[src/rtl/game_collision_pkg.sv]
// Shared types and helpers for the multi-object collision controller.
package game_collision_pkg;

  localparam int unsigned DEFAULT_NUM_OBJ = 8;

  typedef enum logic {
    READY,
    LOCKED
  } lock_state_e;

  // Index width for n codes, never narrower than one bit.
  function automatic int unsigned idx_width(input int unsigned n);
    return (n <= 1) ? 1 : $clog2(n);
  endfunction

endpackage

[src/rtl/prio_enc_lsb.sv]
// Lowest-set-bit priority encoder with a valid flag.
module prio_enc_lsb #(
  parameter int unsigned N  = 8,
  parameter int unsigned IW = 3
) (
  input  logic [N-1:0]  req,
  output logic [IW-1:0] idx,
  output logic          valid
);

  always_comb begin
    idx   = '0;
    valid = 1'b0;
    for (int unsigned i = 0; i < N; i++) begin
      if (req[i] && !valid) begin
        idx   = IW'(i);
        valid = 1'b1;
      end
    end
  end

endmodule

[src/rtl/multi_object_collision_ctrl.sv]
// Hook/object/border collision arbiter: per-frame capture, queued one-cycle
// hit pulses, frame summaries, saturating hit counter and post-hit lockout.
module multi_object_collision_ctrl
  import game_collision_pkg::*;
#(
  parameter int unsigned NUM_OBJ           = DEFAULT_NUM_OBJ,
  parameter int unsigned IDX_W             = idx_width(NUM_OBJ),
  parameter bit          ONE_HIT_PER_FRAME = 1'b0,
  parameter int unsigned LOCKOUT_FRAMES    = 2,
  parameter int unsigned CNT_W             = 8
) (
  input  logic               clk,
  input  logic               resetN,
  input  logic               startOfFrame,
  input  logic               drawing_request_hook,
  input  logic               drawing_request_boarders,
  input  logic [NUM_OBJ-1:0] drawing_request_obj,
  output logic               collision,
  output logic               borderHitPulse,
  output logic               hitPulse,
  output logic [IDX_W-1:0]   hitIndex,
  output logic [NUM_OBJ-1:0] frameHitVector,
  output logic [CNT_W-1:0]   hitCount,
  output logic               locked
);

  localparam int unsigned LCK_W = idx_width(LOCKOUT_FRAMES + 1);

  logic [NUM_OBJ-1:0] obj_flag_q, obj_flag_d;
  logic [NUM_OBJ-1:0] pending_q, pending_d;
  logic [NUM_OBJ-1:0] acc_q, acc_d;
  logic [NUM_OBJ-1:0] frame_vec_q, frame_vec_d;
  logic               frame_flag_q, frame_flag_d;
  logic               border_flag_q, border_flag_d;
  logic               border_pulse_q, border_pulse_d;
  logic               hit_pulse_q, hit_pulse_d;
  logic [IDX_W-1:0]   hit_index_q, hit_index_d;
  logic [CNT_W-1:0]   hit_cnt_q, hit_cnt_d;
  lock_state_e        lock_state_q, lock_state_d;
  logic [LCK_W-1:0]   lock_cnt_q, lock_cnt_d;

  logic [NUM_OBJ-1:0] cand;
  logic [NUM_OBJ-1:0] cap;
  logic [NUM_OBJ-1:0] drain_req;
  logic [NUM_OBJ-1:0] drain_clr;
  logic [IDX_W-1:0]   drain_idx;
  logic               drain_valid;
  logic               lock_active;
  logic               border_hit;

  assign lock_active = (lock_state_q == LOCKED);
  assign border_hit  = drawing_request_hook && drawing_request_boarders && !border_flag_q;

  assign cand = drawing_request_obj & ~obj_flag_q &
                {NUM_OBJ{drawing_request_hook && !lock_active &&
                         !(ONE_HIT_PER_FRAME && frame_flag_q)}};

  generate
    if (ONE_HIT_PER_FRAME) begin : g_single_capture
      logic [IDX_W-1:0] cap_idx;
      logic             cap_valid;

      prio_enc_lsb #(
        .N  (NUM_OBJ),
        .IW (IDX_W)
      ) u_cap_enc (
        .req   (cand),
        .idx   (cap_idx),
        .valid (cap_valid)
      );

      assign cap = cap_valid ? (NUM_OBJ'(1) << cap_idx) : '0;
    end else begin : g_all_capture
      assign cap = cand;
    end
  endgenerate

  // Fresh captures join the drain directly, giving a one-cycle capture-to-pulse path.
  assign drain_req = pending_q | cap;

  prio_enc_lsb #(
    .N  (NUM_OBJ),
    .IW (IDX_W)
  ) u_drain_enc (
    .req   (drain_req),
    .idx   (drain_idx),
    .valid (drain_valid)
  );

  always_comb begin
    drain_clr   = '0;
    pending_d   = drain_req;
    hit_pulse_d = drain_valid;
    hit_index_d = hit_index_q;
    hit_cnt_d   = hit_cnt_q;
    if (drain_valid) begin
      drain_clr   = NUM_OBJ'(1) << drain_idx;
      pending_d   = drain_req & ~drain_clr;
      hit_index_d = drain_idx;
      if (hit_cnt_q != '1) begin
        hit_cnt_d = hit_cnt_q + CNT_W'(1);
      end
    end
  end

  // A capture coincident with startOfFrame belongs to the new frame's flags
  // but is reported in the closing frame's summary, not the new accumulator.
  always_comb begin
    border_pulse_d = border_hit;
    if (startOfFrame) begin
      obj_flag_d    = cap;
      frame_flag_d  = |cap;
      frame_vec_d   = acc_q | cap;
      acc_d         = '0;
      border_flag_d = border_hit;
    end else begin
      obj_flag_d    = obj_flag_q | cap;
      frame_flag_d  = frame_flag_q | (|cap);
      frame_vec_d   = frame_vec_q;
      acc_d         = acc_q | cap;
      border_flag_d = border_flag_q | border_hit;
    end
  end

  always_comb begin
    lock_state_d = lock_state_q;
    lock_cnt_d   = lock_cnt_q;
    case (lock_state_q)
      READY: begin
        if (hit_pulse_q && (LOCKOUT_FRAMES != 0)) begin
          lock_state_d = LOCKED;
          lock_cnt_d   = LCK_W'(LOCKOUT_FRAMES);
        end
      end
      LOCKED: begin
        if (hit_pulse_q) begin
          lock_cnt_d = LCK_W'(LOCKOUT_FRAMES);
        end else if (startOfFrame) begin
          if (lock_cnt_q <= LCK_W'(1)) begin
            lock_state_d = READY;
            lock_cnt_d   = '0;
          end else begin
            lock_cnt_d = lock_cnt_q - LCK_W'(1);
          end
        end
      end
      default: begin
        lock_state_d = READY;
        lock_cnt_d   = '0;
      end
    endcase
  end

  always_ff @(posedge clk or negedge resetN) begin
    if (!resetN) begin
      obj_flag_q     <= '0;
      pending_q      <= '0;
      acc_q          <= '0;
      frame_vec_q    <= '0;
      frame_flag_q   <= 1'b0;
      border_flag_q  <= 1'b0;
      border_pulse_q <= 1'b0;
      hit_pulse_q    <= 1'b0;
      hit_index_q    <= '0;
      hit_cnt_q      <= '0;
      lock_state_q   <= READY;
      lock_cnt_q     <= '0;
    end else begin
      obj_flag_q     <= obj_flag_d;
      pending_q      <= pending_d;
      acc_q          <= acc_d;
      frame_vec_q    <= frame_vec_d;
      frame_flag_q   <= frame_flag_d;
      border_flag_q  <= border_flag_d;
      border_pulse_q <= border_pulse_d;
      hit_pulse_q    <= hit_pulse_d;
      hit_index_q    <= hit_index_d;
      hit_cnt_q      <= hit_cnt_d;
      lock_state_q   <= lock_state_d;
      lock_cnt_q     <= lock_cnt_d;
    end
  end

  assign collision      = drawing_request_hook &&
                          (drawing_request_boarders || (|drawing_request_obj));
  assign borderHitPulse = border_pulse_q;
  assign hitPulse       = hit_pulse_q;
  assign hitIndex       = hit_index_q;
  assign frameHitVector = frame_vec_q;
  assign hitCount       = hit_cnt_q;
  assign locked         = lock_lock_out();

  function automatic logic lock_lock_out();
    return lock_active;
  endfunction

endmodule
[config.mk]
export PLATFORM = ihp-sg13g2
export DESIGN_NAME = multi_object_collision_ctrl
export DESIGN_NICKNAME = d
export VERILOG_FILES = /design/src/rtl/game_collision_pkg.sv /design/src/rtl/prio_enc_lsb.sv /design/src/rtl/multi_object_collision_ctrl.sv
export SDC_FILE = /design/constraint.sdc
export NUM_CORES = 1
export LEC_CHECK = 0
export BUFFER_PORTS_ARGS = -buffer_cell sg13g2_buf_2
export CAP_MARGIN = 40
export CORE_MARGIN = 35
export CORE_UTILIZATION = 50
export CTS_BUF_LIST = sg13g2_buf_16
export DETAILED_ROUTE_END_ITERATION = 10
export PLACE_DENSITY = 0.79
export SYNTH_ARGS = -nofsm -noshare
export SYNTH_HDL_FRONTEND = slang
export SYNTH_SLANG_ARGS = --single-unit
[constraint.sdc]
create_clock -name clk -period 1.06 [get_ports clk]
set_input_delay 0.106 -clock clk [delete_from_list [all_inputs] [get_ports clk]]
set_output_delay 0.106 -clock clk [all_outputs]
set_load 0.02 [all_outputs]
==> results of run 1 <==
[registers in the layout, indices dropped and copies added (netlist names)]
signal	count
acc_q	8
borderHitPulse	1
border_flag_q	1
frameHitVector	8
hitCount	8
hitIndex	3
hitPulse	1
lock_cnt_q	2
locked	1
obj_flag_q	8
pending_q	7
[cell usage in the layout, fill, tap and decap left out, types with 4 or more instances in the layout]
| cell type | count |
|---|---|
| sg13g2_a21o_1 | 8 |
| sg13g2_a21oi_1 | 21 |
| sg13g2_a21oi_2 | 7 |
| sg13g2_and2_1 | 9 |
| sg13g2_buf_1 | 40 |
| sg13g2_buf_16 | 9 |
| sg13g2_buf_2 | 45 |
| sg13g2_dfrbpq_1 | 45 |
| sg13g2_inv_1 | 12 |
| sg13g2_mux2_1 | 4 |
| sg13g2_nand2_1 | 8 |
| sg13g2_nor2_1 | 23 |
| sg13g2_nor2b_1 | 16 |
| sg13g2_o21ai_1 | 13 |
[worst max-delay path, stage by stage, from the launching register on]
cell and delay [ns]:
sg13g2_dfrbpq_2 0.19, sg13g2_nor2b_2 0.07, sg13g2_buf_2 0.10, sg13g2_a21oi_2 0.08, sg13g2_nand4_1 0.19, sg13g2_buf_2 0.16, sg13g2_o21ai_1 0.11, sg13g2_mux2_1 0.17
[worst paths after layout]
check | startpoint | endpoint | slack [ns] | depth (start not counted)
setup / recovery | locked | hitCount[3] | -0.12 | 7
hold / removal | drawing_request_boarders | borderHitPulse | 0.13 | 3
setup reg to reg | locked | hitCount[3] | -0.12 | 7
hold reg to reg | border_flag_q | borderHitPulse | 0.28 | 1
max in group asynchronous | resetN | frameHitVector[0] | 0.53 | 3
min in group asynchronous | resetN | hitPulse | 0.18 | 1
[power by group through the flow]
stage	registers (mW)	logic, mW	clock network, mW
floorplan	3.34	0.615	0
global placement	3.19	1.26	0
detailed placement	3.21	1.28	0
CTS	3.19	1.32	1.81
global route	3.22	1.51	1.88
finish	3.19	1.37	1.79
[logic make-up after synthesis]
kind of cell / synth area share [%]
muxes: 1.93
AOI/OAI and AO/OA: 13.2
DFF: 62.6
xor gates and xnor gates: 1.16
buffers and inverters: 3.04
and+or+nand+nor: 18.0
[cell type report]
cell class,count,area (µm²),share of cell area [%]
Sequential cell,48,2360,48.1
Multi-Input combinational cell,134,1310,26.8
Timing Repair Buffer,88,751,15.3
Clock buffer,9,408,8.34
Clock inverter,7,38.1,0.778
Inverter,5,27.2,0.556
[metal layers]
layer / up-vias / part of all wire, % / GRT usage [%]
Metal5: - / 0 / 0
Metal4: 0 / 2.0 / 0
Metal3: 27 / 37 / 5.41
Metal2: 766 / 61 / 11.6
Metal1: 885 / - / -
[per-stage QoR]
step / utilization [%] / setup TNS, ns / instance area [µm²]
2_1_floorplan: - / -0.177 / 3770
3_3_place_gp: 60.6 / -0.693 / 4360
3_5_place_dp: 60.6 / -1.23 / 4360
4_1_cts: 67.2 / -0.499 / 4830
5_1_grt: 68.1 / -2.23 / 4900
6_report: 68.1 / -1.12 / 4900
[what timing repair did]
action | in CTS | in global routing
setup buffers | 3 | 3
pin swaps | 10 | 13
resized for setup | 2 | 12
endpoints found under the setup margin | 23 | 24
==> results.sh, run 1 <==
export IMPL_max_cap_viol_count=0
export IMPL_post_layout_nonfiller_instances=291
export IMPL_clockPowerShare_pct=28.2
export IMPL_clkSlewWorstSetupHoldPaths_ns=0.02
export IMPL_final_wtd_congestion=0.479
export IMPL_area_growth_syn_to_layout_pct=30.4
export IMPL_synth_most_common_cell="sg13g2_dfrbpq_1"
export IMPL_pre_cts_ws_ns=-0.0957
export IMPL_wl_per_cell_um=25.7
export IMPL_cts_htree_levels=3
export IMPL_antenna_cells_inserted=0
export IMPL_cts_tree="done"
export IMPL_vdd_drop_max_mv=6.34
export IMPL_global_route_overflow_total=0
export IMPL_die_x_um=157
export IMPL_period_share_pct=111
export IMPL_netlist_cell_type_count=23
export IMPL_slew_viol_final=0
export IMPL_dr_total_vias=1678
export IMPL_transition_time_of_the_tightest_slew_check_pin_ns=0.225
export IMPL_routed_via_density=5.77
export IMPL_power_leakage_nw=183
export IMPL_cts_root_buf="sg13g2_buf_16"
export IMPL_timing_worst_setup_path_type="flop to flop"
export IMPL_worst_min_delay_path_category="primary input to flop"
export IMPL_dp_hpwl_um=5620
export IMPL_overall_die_area_um2=24500
export IMPL_violations="negative setup slack"
export IMPL_wl_metal2_um=4580
export IMPL_yosys_top_cell_area_share_pct=62.6
export IMPL_initial_core_util_pct=52.2
export IMPL_nWellTaps=0
export IMPL_clockBufferDepth=2
export IMPL_net_switching_power_of_the_design_mw=1.45
export IMPL_cts_buffers_inserted=9
export IMPL_seq_power_share_pct=50.2
export IMPL_critical_path_fanout_max=7
export IMPL_synth_fp_nets=209
export IMPL_layout_filler_cells=330
export IMPL_post_synthesis_sequential_area_ratio_pct=62.6
export IMPL_vias_in_the_first_global_route=1661
export IMPL_post_route_worst_setup_slack_ns=-0.122
export IMPL_nets=299
export IMPL_syn_instance_count=196
export IMPL_layout_drive_gt1_share_pct=24.4
export IMPL_route_metal3_wl_um=2740
export IMPL_totalPowerFinal_mw=6.36
export IMPL_pin_count=36
export IMPL_power_frac_comb_pct=21.6
export IMPL_outcome="finished with violations"
export IMPL_grt_start_max_net_pins=9
export IMPL_drt_pass_1_iters=4
export IMPL_finalSetupViolCount=12
export IMPL_worst_ep_arrival_time_ns=1.23
export IMPL_port_buffers=35
export IMPL_placed_cell_count=269
export IMPL_drt_antenna_net_count=0
export IMPL_power_report_internal_total_mw=4.91
export IMPL_cell_types_occupying_the_most_area_after_synthesis="sg13g2_dfrbpq_1, sg13g2_a21oi_1, sg13g2_nor2_1"
export IMPL_row_count=22
export IMPL_critical_path_required_time_ns=1.11
export IMPL_crit_path_end_kind="flop"
export IMPL_postSynth_topFlopCell="sg13g2_dfrbpq_1"
export IMPL_post_synth_most_frequent_cells="sg13g2_dfrbpq_1, sg13g2_nor2_1, sg13g2_a21oi_1"
export IMPL_grt_overall_usage_pct=4.08
export IMPL_critical_path_startpoint_type="flop"
export IMPL_final_hold_viol_count=0
export IMPL_antenna_violations_before_repair=0
export IMPL_drt_drc_violations_left=0
export IMPL_post_synth_top_area_cell="sg13g2_dfrbpq_1"
export IMPL_die_extent_in_y_um=157
export IMPL_first_pass_grt_wire_length_um=10800
export IMPL_routed_wl_um=7480
export IMPL_clk_latency_ns=0.16
export IMPL_netSwitchingFraction_pct=22.8
export IMPL_metal4_wirelength_um=152
export IMPL_pins_over_their_fanout_limit=0
export IMPL_synth_area_um2=3750
export IMPL_holdBufCountCts=0
export IMPL_power_per_cell_area_nw_per_um2=1300
export IMPL_postSynthAreaPerCell_um2=19.2
export IMPL_synth_seq_cells=48
export IMPL_maxSlewHeadroom_pct=91.0
export IMPL_finalWorstPathRequiredPeriod_ns=1.18
export IMPL_yosys_warnings=1
export IMPL_clock_sinks=48
export IMPL_clock_fmax_ghz=0.846
export IMPL_core_area_um2=7190
export IMPL_finalClockSkew_ns=0.00376
export IMPL_detailedRoute_firstIterationViolations=67
export IMPL_grt_setup_unrepaired="true"
export IMPL_hold_worst_slack_ns=0.126
Power figures use the tool's default switching activity.
==> inputs of run 2 (changes only) <==
Settings changed: SETUP_SLACK_MARGIN set to 0.1.
==> run 2 against run 1 <==
The run still ends with negative setup slack unresolved; die area stayed put; cell count down 0.34%; via count shrank 0.77%; sequential share of layout area is 0.58 points lower; non-clock buffer count fell by 1; hold slack worse by 0.0037 ns; count of clock-buffer cells in the layout did not move; register-to-register slack better by 0.05 ns; global-route usage down 0.085 points; critical path depth increased by 1; utilization rose by 0.93 points; setup slack gained 0.050 ns; largest cell class unchanged; highest routed layer unchanged.
==> results.sh, run 2 (synthesis gave the netlist of run 1 again) <==
export IMPL_power_leakage_nw=180
export IMPL_antenna_violations_before_repair=0
export IMPL_critical_path_required_time_ns=1.09
export IMPL_layout_filler_cells=319
export IMPL_pin_count=36
export IMPL_die_x_um=157
export IMPL_overall_die_area_um2=24500
export IMPL_clock_sinks=48
export IMPL_dr_total_vias=1665
export IMPL_cts_buffers_inserted=9
export IMPL_critical_path_startpoint_type="flop"
export IMPL_finalSetupViolCount=10
export IMPL_power_per_cell_area_nw_per_um2=1290
export IMPL_worst_ep_arrival_time_ns=1.16
export IMPL_vdd_drop_max_mv=5.44
export IMPL_finalClockSkew_ns=0.00363
export IMPL_die_extent_in_y_um=157
export IMPL_slew_viol_final=0
export IMPL_dp_hpwl_um=5610
export IMPL_holdBufCountCts=0
export IMPL_post_route_worst_setup_slack_ns=-0.0719
export IMPL_grt_setup_unrepaired="true"
export IMPL_post_layout_nonfiller_instances=290
export IMPL_crit_path_end_kind="flop"
export IMPL_critical_path_slowest_cell="sg13g2_dfrbpq_2"
export IMPL_transition_time_of_the_tightest_slew_check_pin_ns=0.230
export IMPL_cts_tree="done"
export IMPL_detailedRoute_firstIterationViolations=85
export IMPL_port_buffers=35
export IMPL_drt_antenna_net_count=0
export IMPL_hold_worst_slack_ns=0.122
export IMPL_antenna_cells_inserted=0
export IMPL_layout_drive_gt1_share_pct=29.3
export IMPL_timing_worst_setup_path_type="flop to flop"
export IMPL_drt_drc_violations_left=0
export IMPL_final_wtd_congestion=0.479
export IMPL_place_area_um2=4370
export IMPL_wl_per_cell_um=25.2
export IMPL_initial_core_util_pct=52.2
export IMPL_routed_wl_um=7310
export IMPL_critical_path_top_cell_by_count="sg13g2_buf_2"
export IMPL_grt_overall_usage_pct=3.99
export IMPL_post_route_util_pct=69.1
export IMPL_core_area_um2=7190
export IMPL_clock_fmax_ghz=0.883
export IMPL_nets=298
export IMPL_period_share_pct=107
export IMPL_maxSlewHeadroom_pct=90.8
export IMPL_pins_over_their_fanout_limit=0
export IMPL_global_route_overflow_total=0
export IMPL_layout_cell_area_non_filler_um2=4960
export IMPL_cts_htree_levels=3
export IMPL_first_pass_grt_wire_length_um=10900
export IMPL_final_hold_viol_count=0
export IMPL_final_cell_mix="sg13g2_buf_2, sg13g2_dfrbpq_1, sg13g2_buf_1"
export IMPL_row_count=22
export IMPL_clkSlewWorstSetupHoldPaths_ns=0.02
export IMPL_clockBufferDepth=2
export IMPL_clk_latency_ns=0.16
export IMPL_drt_pass_1_iters=4
export IMPL_max_cap_viol_count=0
export IMPL_worst_min_delay_path_category="primary input to async pin"
export IMPL_timing_critical_path_cells="nor2b_2 > buf_2 > a21oi_2 > nand4_1 > buf_2 > buf_8 > o21ai_1 > xnor2_1"
export IMPL_violations="negative setup slack"
export IMPL_nWellTaps=0
export IMPL_layout_commonest_cell="sg13g2_buf_2"
export IMPL_finalWorstPathRequiredPeriod_ns=1.13
export IMPL_cts_root_buf="sg13g2_buf_16"
export IMPL_critical_path_fanout_max=7
export IMPL_area_growth_syn_to_layout_pct=32.2
export IMPL_outcome="finished with violations"
export IMPL_vias_in_the_first_global_route=1682
export IMPL_placed_cell_count=266
export IMPL_grt_start_max_net_pins=9
export IMPL_routed_via_density=5.74
export IMPL_finalSetupTns_ns=-0.393
export IMPL_crit_path_max_incr_delay_ns=0.18
[run 2: worst max-delay path, delay by kind of cell, from the launching register on]
kind,cells,cell delay (ns)
AND/OR/NAND/NOR,2,0.19
buffers and inverters,3,0.33
flip-flops,1,0.18
AO/OA/AOI/OAI,2,0.18
XOR/XNOR,1,0.12
[run 2: area by class of cell]
cell class,instances,area [µm²],area share (%)
sequential,48,2360,47.6
timing repair buffer,87,789,15.9
clock inverter,7,38.1,0.768
multi-input combinational,134,1340,27.0
clock buffer,9,408,8.23
inverter,5,27.2,0.548
[run 2: per-stage QoR]
step	worst slack, ns	power [mW]
floorplan	-0.0469	3.96
global placement	-0.0595	4.48
detailed placement	-0.117	4.53
CTS	-0.0738	6.39
global route	-0.133	6.64
finish	-0.0719	6.41
[run 2: worst paths after layout]
kind                                          startpoint        endpoint  slack (ns)  cells past startpoint
worst min-delay path                              resetN     hitCount[4]        0.12                      1
worst min register to register             border_flag_q  borderHitPulse        0.28                      1
max in group asynchronous                         resetN        acc_q[0]        0.50                      3
worst max register to register                    locked     hitCount[1]       -0.07                      8
worst max-delay path                              locked     hitCount[1]       -0.07                      8
min in group clk                drawing_request_boarders  borderHitPulse        0.13                      3
[run 2: what timing repair did]
item	4_1_cts	5_1_grt
pin swaps	7	7
hold endpoints to repair	0	0
endpoints found under the setup margin	21	28
cloned	0	0
setup buffers	5	3
gates resized for setup	6	14
[run 2: where the power goes]
part           switching, mW  internal, mW  total (mW)
clock network          0.539          1.25        1.79
logic                  0.743         0.672        1.41
registers              0.162          3.04        3.20
total                   1.44          4.97        6.41
[run 2: layer usage]
layer,global-route usage (%),vias up,part of all wire (%),routed length [µm]
Metal5,0,-,0,0
Metal1,-,889,-,-
Metal3,5.53,33,39,2840
Metal2,11.0,743,59,4290
Metal4,0,0,2.5,185
==> inputs of run 3 (changes only) <==
Settings changed: SYNTH_HIERARCHICAL set to 1.
==> run 3 against run 2 <==
The flow still finishes with violations (negative setup slack); utilization up 3.1 points; count of clock-buffer cells in the layout stayed put; synthesized cell count is 11% higher; die area up 2.4%; critical path type unchanged; largest power group unchanged.
==> results.sh, run 3 <==
export IMPL_die_extent_in_y_um=158
export IMPL_max_cap_viol_count=0
export IMPL_violations="negative setup slack"
export IMPL_final_hold_viol_count=0
export IMPL_crit_path_max_incr_delay_ns=0.18
export IMPL_dp_hpwl_um=6100
export IMPL_clock_sinks=49
export IMPL_power_leakage_nw=172
export IMPL_pins_over_their_fanout_limit=0
export IMPL_layout_drive_gt1_share_pct=24.6
export IMPL_post_synthesis_sequential_area_ratio_pct=61.3
export IMPL_clk_latency_ns=0.16
export IMPL_critical_path_required_time_ns=1.11
export IMPL_post_synth_top_area_cell="sg13g2_dfrbpq_1"
export IMPL_cts_htree_levels=3
export IMPL_grt_setup_unrepaired="true"
export IMPL_yosys_top_cell_area_share_pct=61.3
export IMPL_outcome="finished with violations"
export IMPL_synth_most_common_cell="sg13g2_dfrbpq_1"
export IMPL_cts_root_buf="sg13g2_buf_16"
export IMPL_worstSetupPathDepth=11
export IMPL_cts_tree="done"
export IMPL_first_pass_grt_wire_length_um=11900
export IMPL_postSynthAreaPerCell_um2=18.0
export IMPL_worst_ep_arrival_time_ns=1.30
export IMPL_pin_count=36
export IMPL_cts_buffers_inserted=9
export IMPL_antenna_violations_before_repair=0
export IMPL_timing_critical_path_cells="nor2b_2 > buf_8 > nand2_2 > nand2_2 > or2_1 > nor2b_2 > nand2_2 > and3_1 > buf_2 > nand3_1 > mux2_1"
export IMPL_worst_hold_path_num_cells=3
export IMPL_die_x_um=158
export IMPL_dr_total_vias=1829
export IMPL_slew_viol_final=0
export IMPL_critical_path_top_cell_by_count="sg13g2_nand2_2"
export IMPL_vdd_drop_max_mv=22.8
export IMPL_nets=346
export IMPL_vias_in_the_first_global_route=1904
export IMPL_drt_antenna_net_count=0
export IMPL_finalClockSkew_ns=0.00541
export IMPL_wl_per_cell_um=22.8
export IMPL_row_count=22
export IMPL_cell_types_occupying_the_most_area_after_synthesis="sg13g2_dfrbpq_1, sg13g2_a21oi_1, sg13g2_nand2_1"
export IMPL_clockBufferDepth=2
export IMPL_grt_overall_usage_pct=4.13
export IMPL_nWellTaps=0
export IMPL_grt_start_max_net_pins=9
export IMPL_drt_drc_violations_left=0
export IMPL_critical_path_slowest_cell="sg13g2_dfrbpq_2"
export IMPL_post_route_worst_setup_slack_ns=-0.192
export IMPL_antenna_cells_inserted=0
export IMPL_maxSlewHeadroom_pct=92.7
export IMPL_netlist_cell_type_count=26
export IMPL_worst_min_delay_path_category="primary input to flop"
export IMPL_crit_path_end_kind="flop"
export IMPL_overall_die_area_um2=25100
export IMPL_finalWorstPathRequiredPeriod_ns=1.25
export IMPL_synth_fp_nets=230
export IMPL_synth_area_um2=3920
export IMPL_port_buffers=35
export IMPL_timing_worst_setup_path_type="flop to flop"
export IMPL_synth_seq_cells=49
export IMPL_clock_fmax_ghz=0.799
export IMPL_global_route_overflow_total=0
export IMPL_finalSetupViolCount=19
export IMPL_routed_via_density=5.41
export IMPL_totalPowerFinal_mw=7.41
export IMPL_drt_pass_1_iters=4
export IMPL_critical_path_startpoint_type="flop"
export IMPL_critical_path_fanout_max=8
export IMPL_core_area_um2=7340
export IMPL_critPathTopFamily="simple AND/OR/NAND/NOR gates"
export IMPL_final_cell_mix="sg13g2_buf_1, sg13g2_dfrbpq_1, sg13g2_buf_2"
export IMPL_postSynth_topFlopCell="sg13g2_dfrbpq_1"
export IMPL_place_area_um2=4760
export IMPL_routed_wl_um=7720
export IMPL_transition_time_of_the_tightest_slew_check_pin_ns=0.182
export IMPL_detailedRoute_firstIterationViolations=64
export IMPL_layout_cell_area_non_filler_um2=5300
export IMPL_period_share_pct=118
export IMPL_area_growth_syn_to_layout_pct=35.4
export IMPL_post_synth_most_frequent_cells="sg13g2_dfrbpq_1, sg13g2_nand2_1, sg13g2_nor2_1"
export IMPL_initial_core_util_pct=53.3
export IMPL_yosys_warnings=4
export IMPL_number_of_buffer_and_inverter_instances_along_the_worst_setup_path=2
export IMPL_clkSlewWorstSetupHoldPaths_ns=0.02
export IMPL_syn_instance_count=217
export IMPL_layout_commonest_cell="sg13g2_buf_1"
export IMPL_power_per_cell_area_nw_per_um2=1400
export IMPL_final_wtd_congestion=0.505
export IMPL_rr_worst_depth=11
export IMPL_layout_filler_cells=318
run 3: cell count changes in the layout (fill, tap and decap cells not counted), sizes merged, moves of 5 or more:
cell   delta
inv      +15
and2      -5
nand2    +18
buf      +25
a21o      -6
a21oi     -6
a22oi     +9
run 3: final timing paths:
| kind | startpoint | slack, ns | to |
|---|---|---|---|
| worst max register to register | locked | -0.19 | hitCount[5] |
| worst min-delay path | drawing_request_boarders | 0.13 | borderHitPulse |
| min in group asynchronous | resetN | 0.21 | hitCount[7] |
| max in group asynchronous | resetN | 0.55 | frameHitVector[3] |
| worst min register to register | border_flag_q | 0.28 | borderHitPulse |
| worst max-delay path | locked | -0.19 | hitCount[5] |
run 3: cells by family after synthesis:
logic type / share of synthesized area (%)
AOI/OAI and AO/OA: 11.3
buffers and inverters: 4.96
DFF: 61.3
muxes: 3.38
and+or+nand+nor: 19.1
run 3: where the power goes:
group | total [mW] | internal, mW | switching (mW)
registers | 3.31 | 3.13 | 0.179
logic | 2.30 | 1.16 | 1.15
clock network | 1.79 | 1.25 | 0.541
run 3: area by class of cell:
class | count | area (µm²) | area share, %
Timing Repair Buffer | 112 | 934 | 17.6
Clock buffer | 9 | 408 | 7.70
Multi-Input combinational cell | 141 | 1410 | 26.6
Inverter | 20 | 109 | 2.05
Clock inverter | 7 | 38.1 | 0.718
Sequential cell | 49 | 2400 | 45.3
run 3: timing repair:
| action | in CTS | in global routing |
|---|---|---|
| resized for setup | 11 | 2 |
| setup buffers | 5 | 0 |
| endpoints found under the hold margin | 0 | 0 |
| pin swaps | 5 | 1 |
| endpoints found under the setup margin | 19 | 21 |
| hold buffers | 0 | 0 |
run 3: worst register-to-register path, stage by stage, from the launching register on:
cell,delay (ns)
sg13g2_dfrbpq_2,0.18
sg13g2_nor2b_2,0.08
sg13g2_buf_8,0.11
sg13g2_nand2_2,0.07
sg13g2_nand2_2,0.05
sg13g2_or2_1,0.09
sg13g2_nor2b_2,0.05
sg13g2_nand2_2,0.03
sg13g2_and3_1,0.14
sg13g2_buf_2,0.10
sg13g2_nand3_1,0.10
sg13g2_mux2_1,0.15
run 3: metrics by stage:
step	worst slack, ns	instances	util [%]	setup TNS, ns	hold slack [ns]
floorplan	-0.382	217	-	-2.91	0.202
global placement	-0.185	317	64.8	-2.84	0.253
detailed placement	-0.243	317	64.8	-3.44	0.271
CTS	-0.178	338	72.0	-2.29	0.113
global route	-0.249	338	72.2	-3.89	0.122
finish	-0.192	338	72.2	-2.35	0.129
run 3: layer usage:
layer | track usage, % | vias to the layer above | wire length [µm]
Metal5 | 0 | - | 0
Metal4 | 0 | 0 | 110
Metal3 | 6.53 | 28 | 3130
Metal2 | 10.4 | 802 | 4480
Metal1 | - | 999 | -
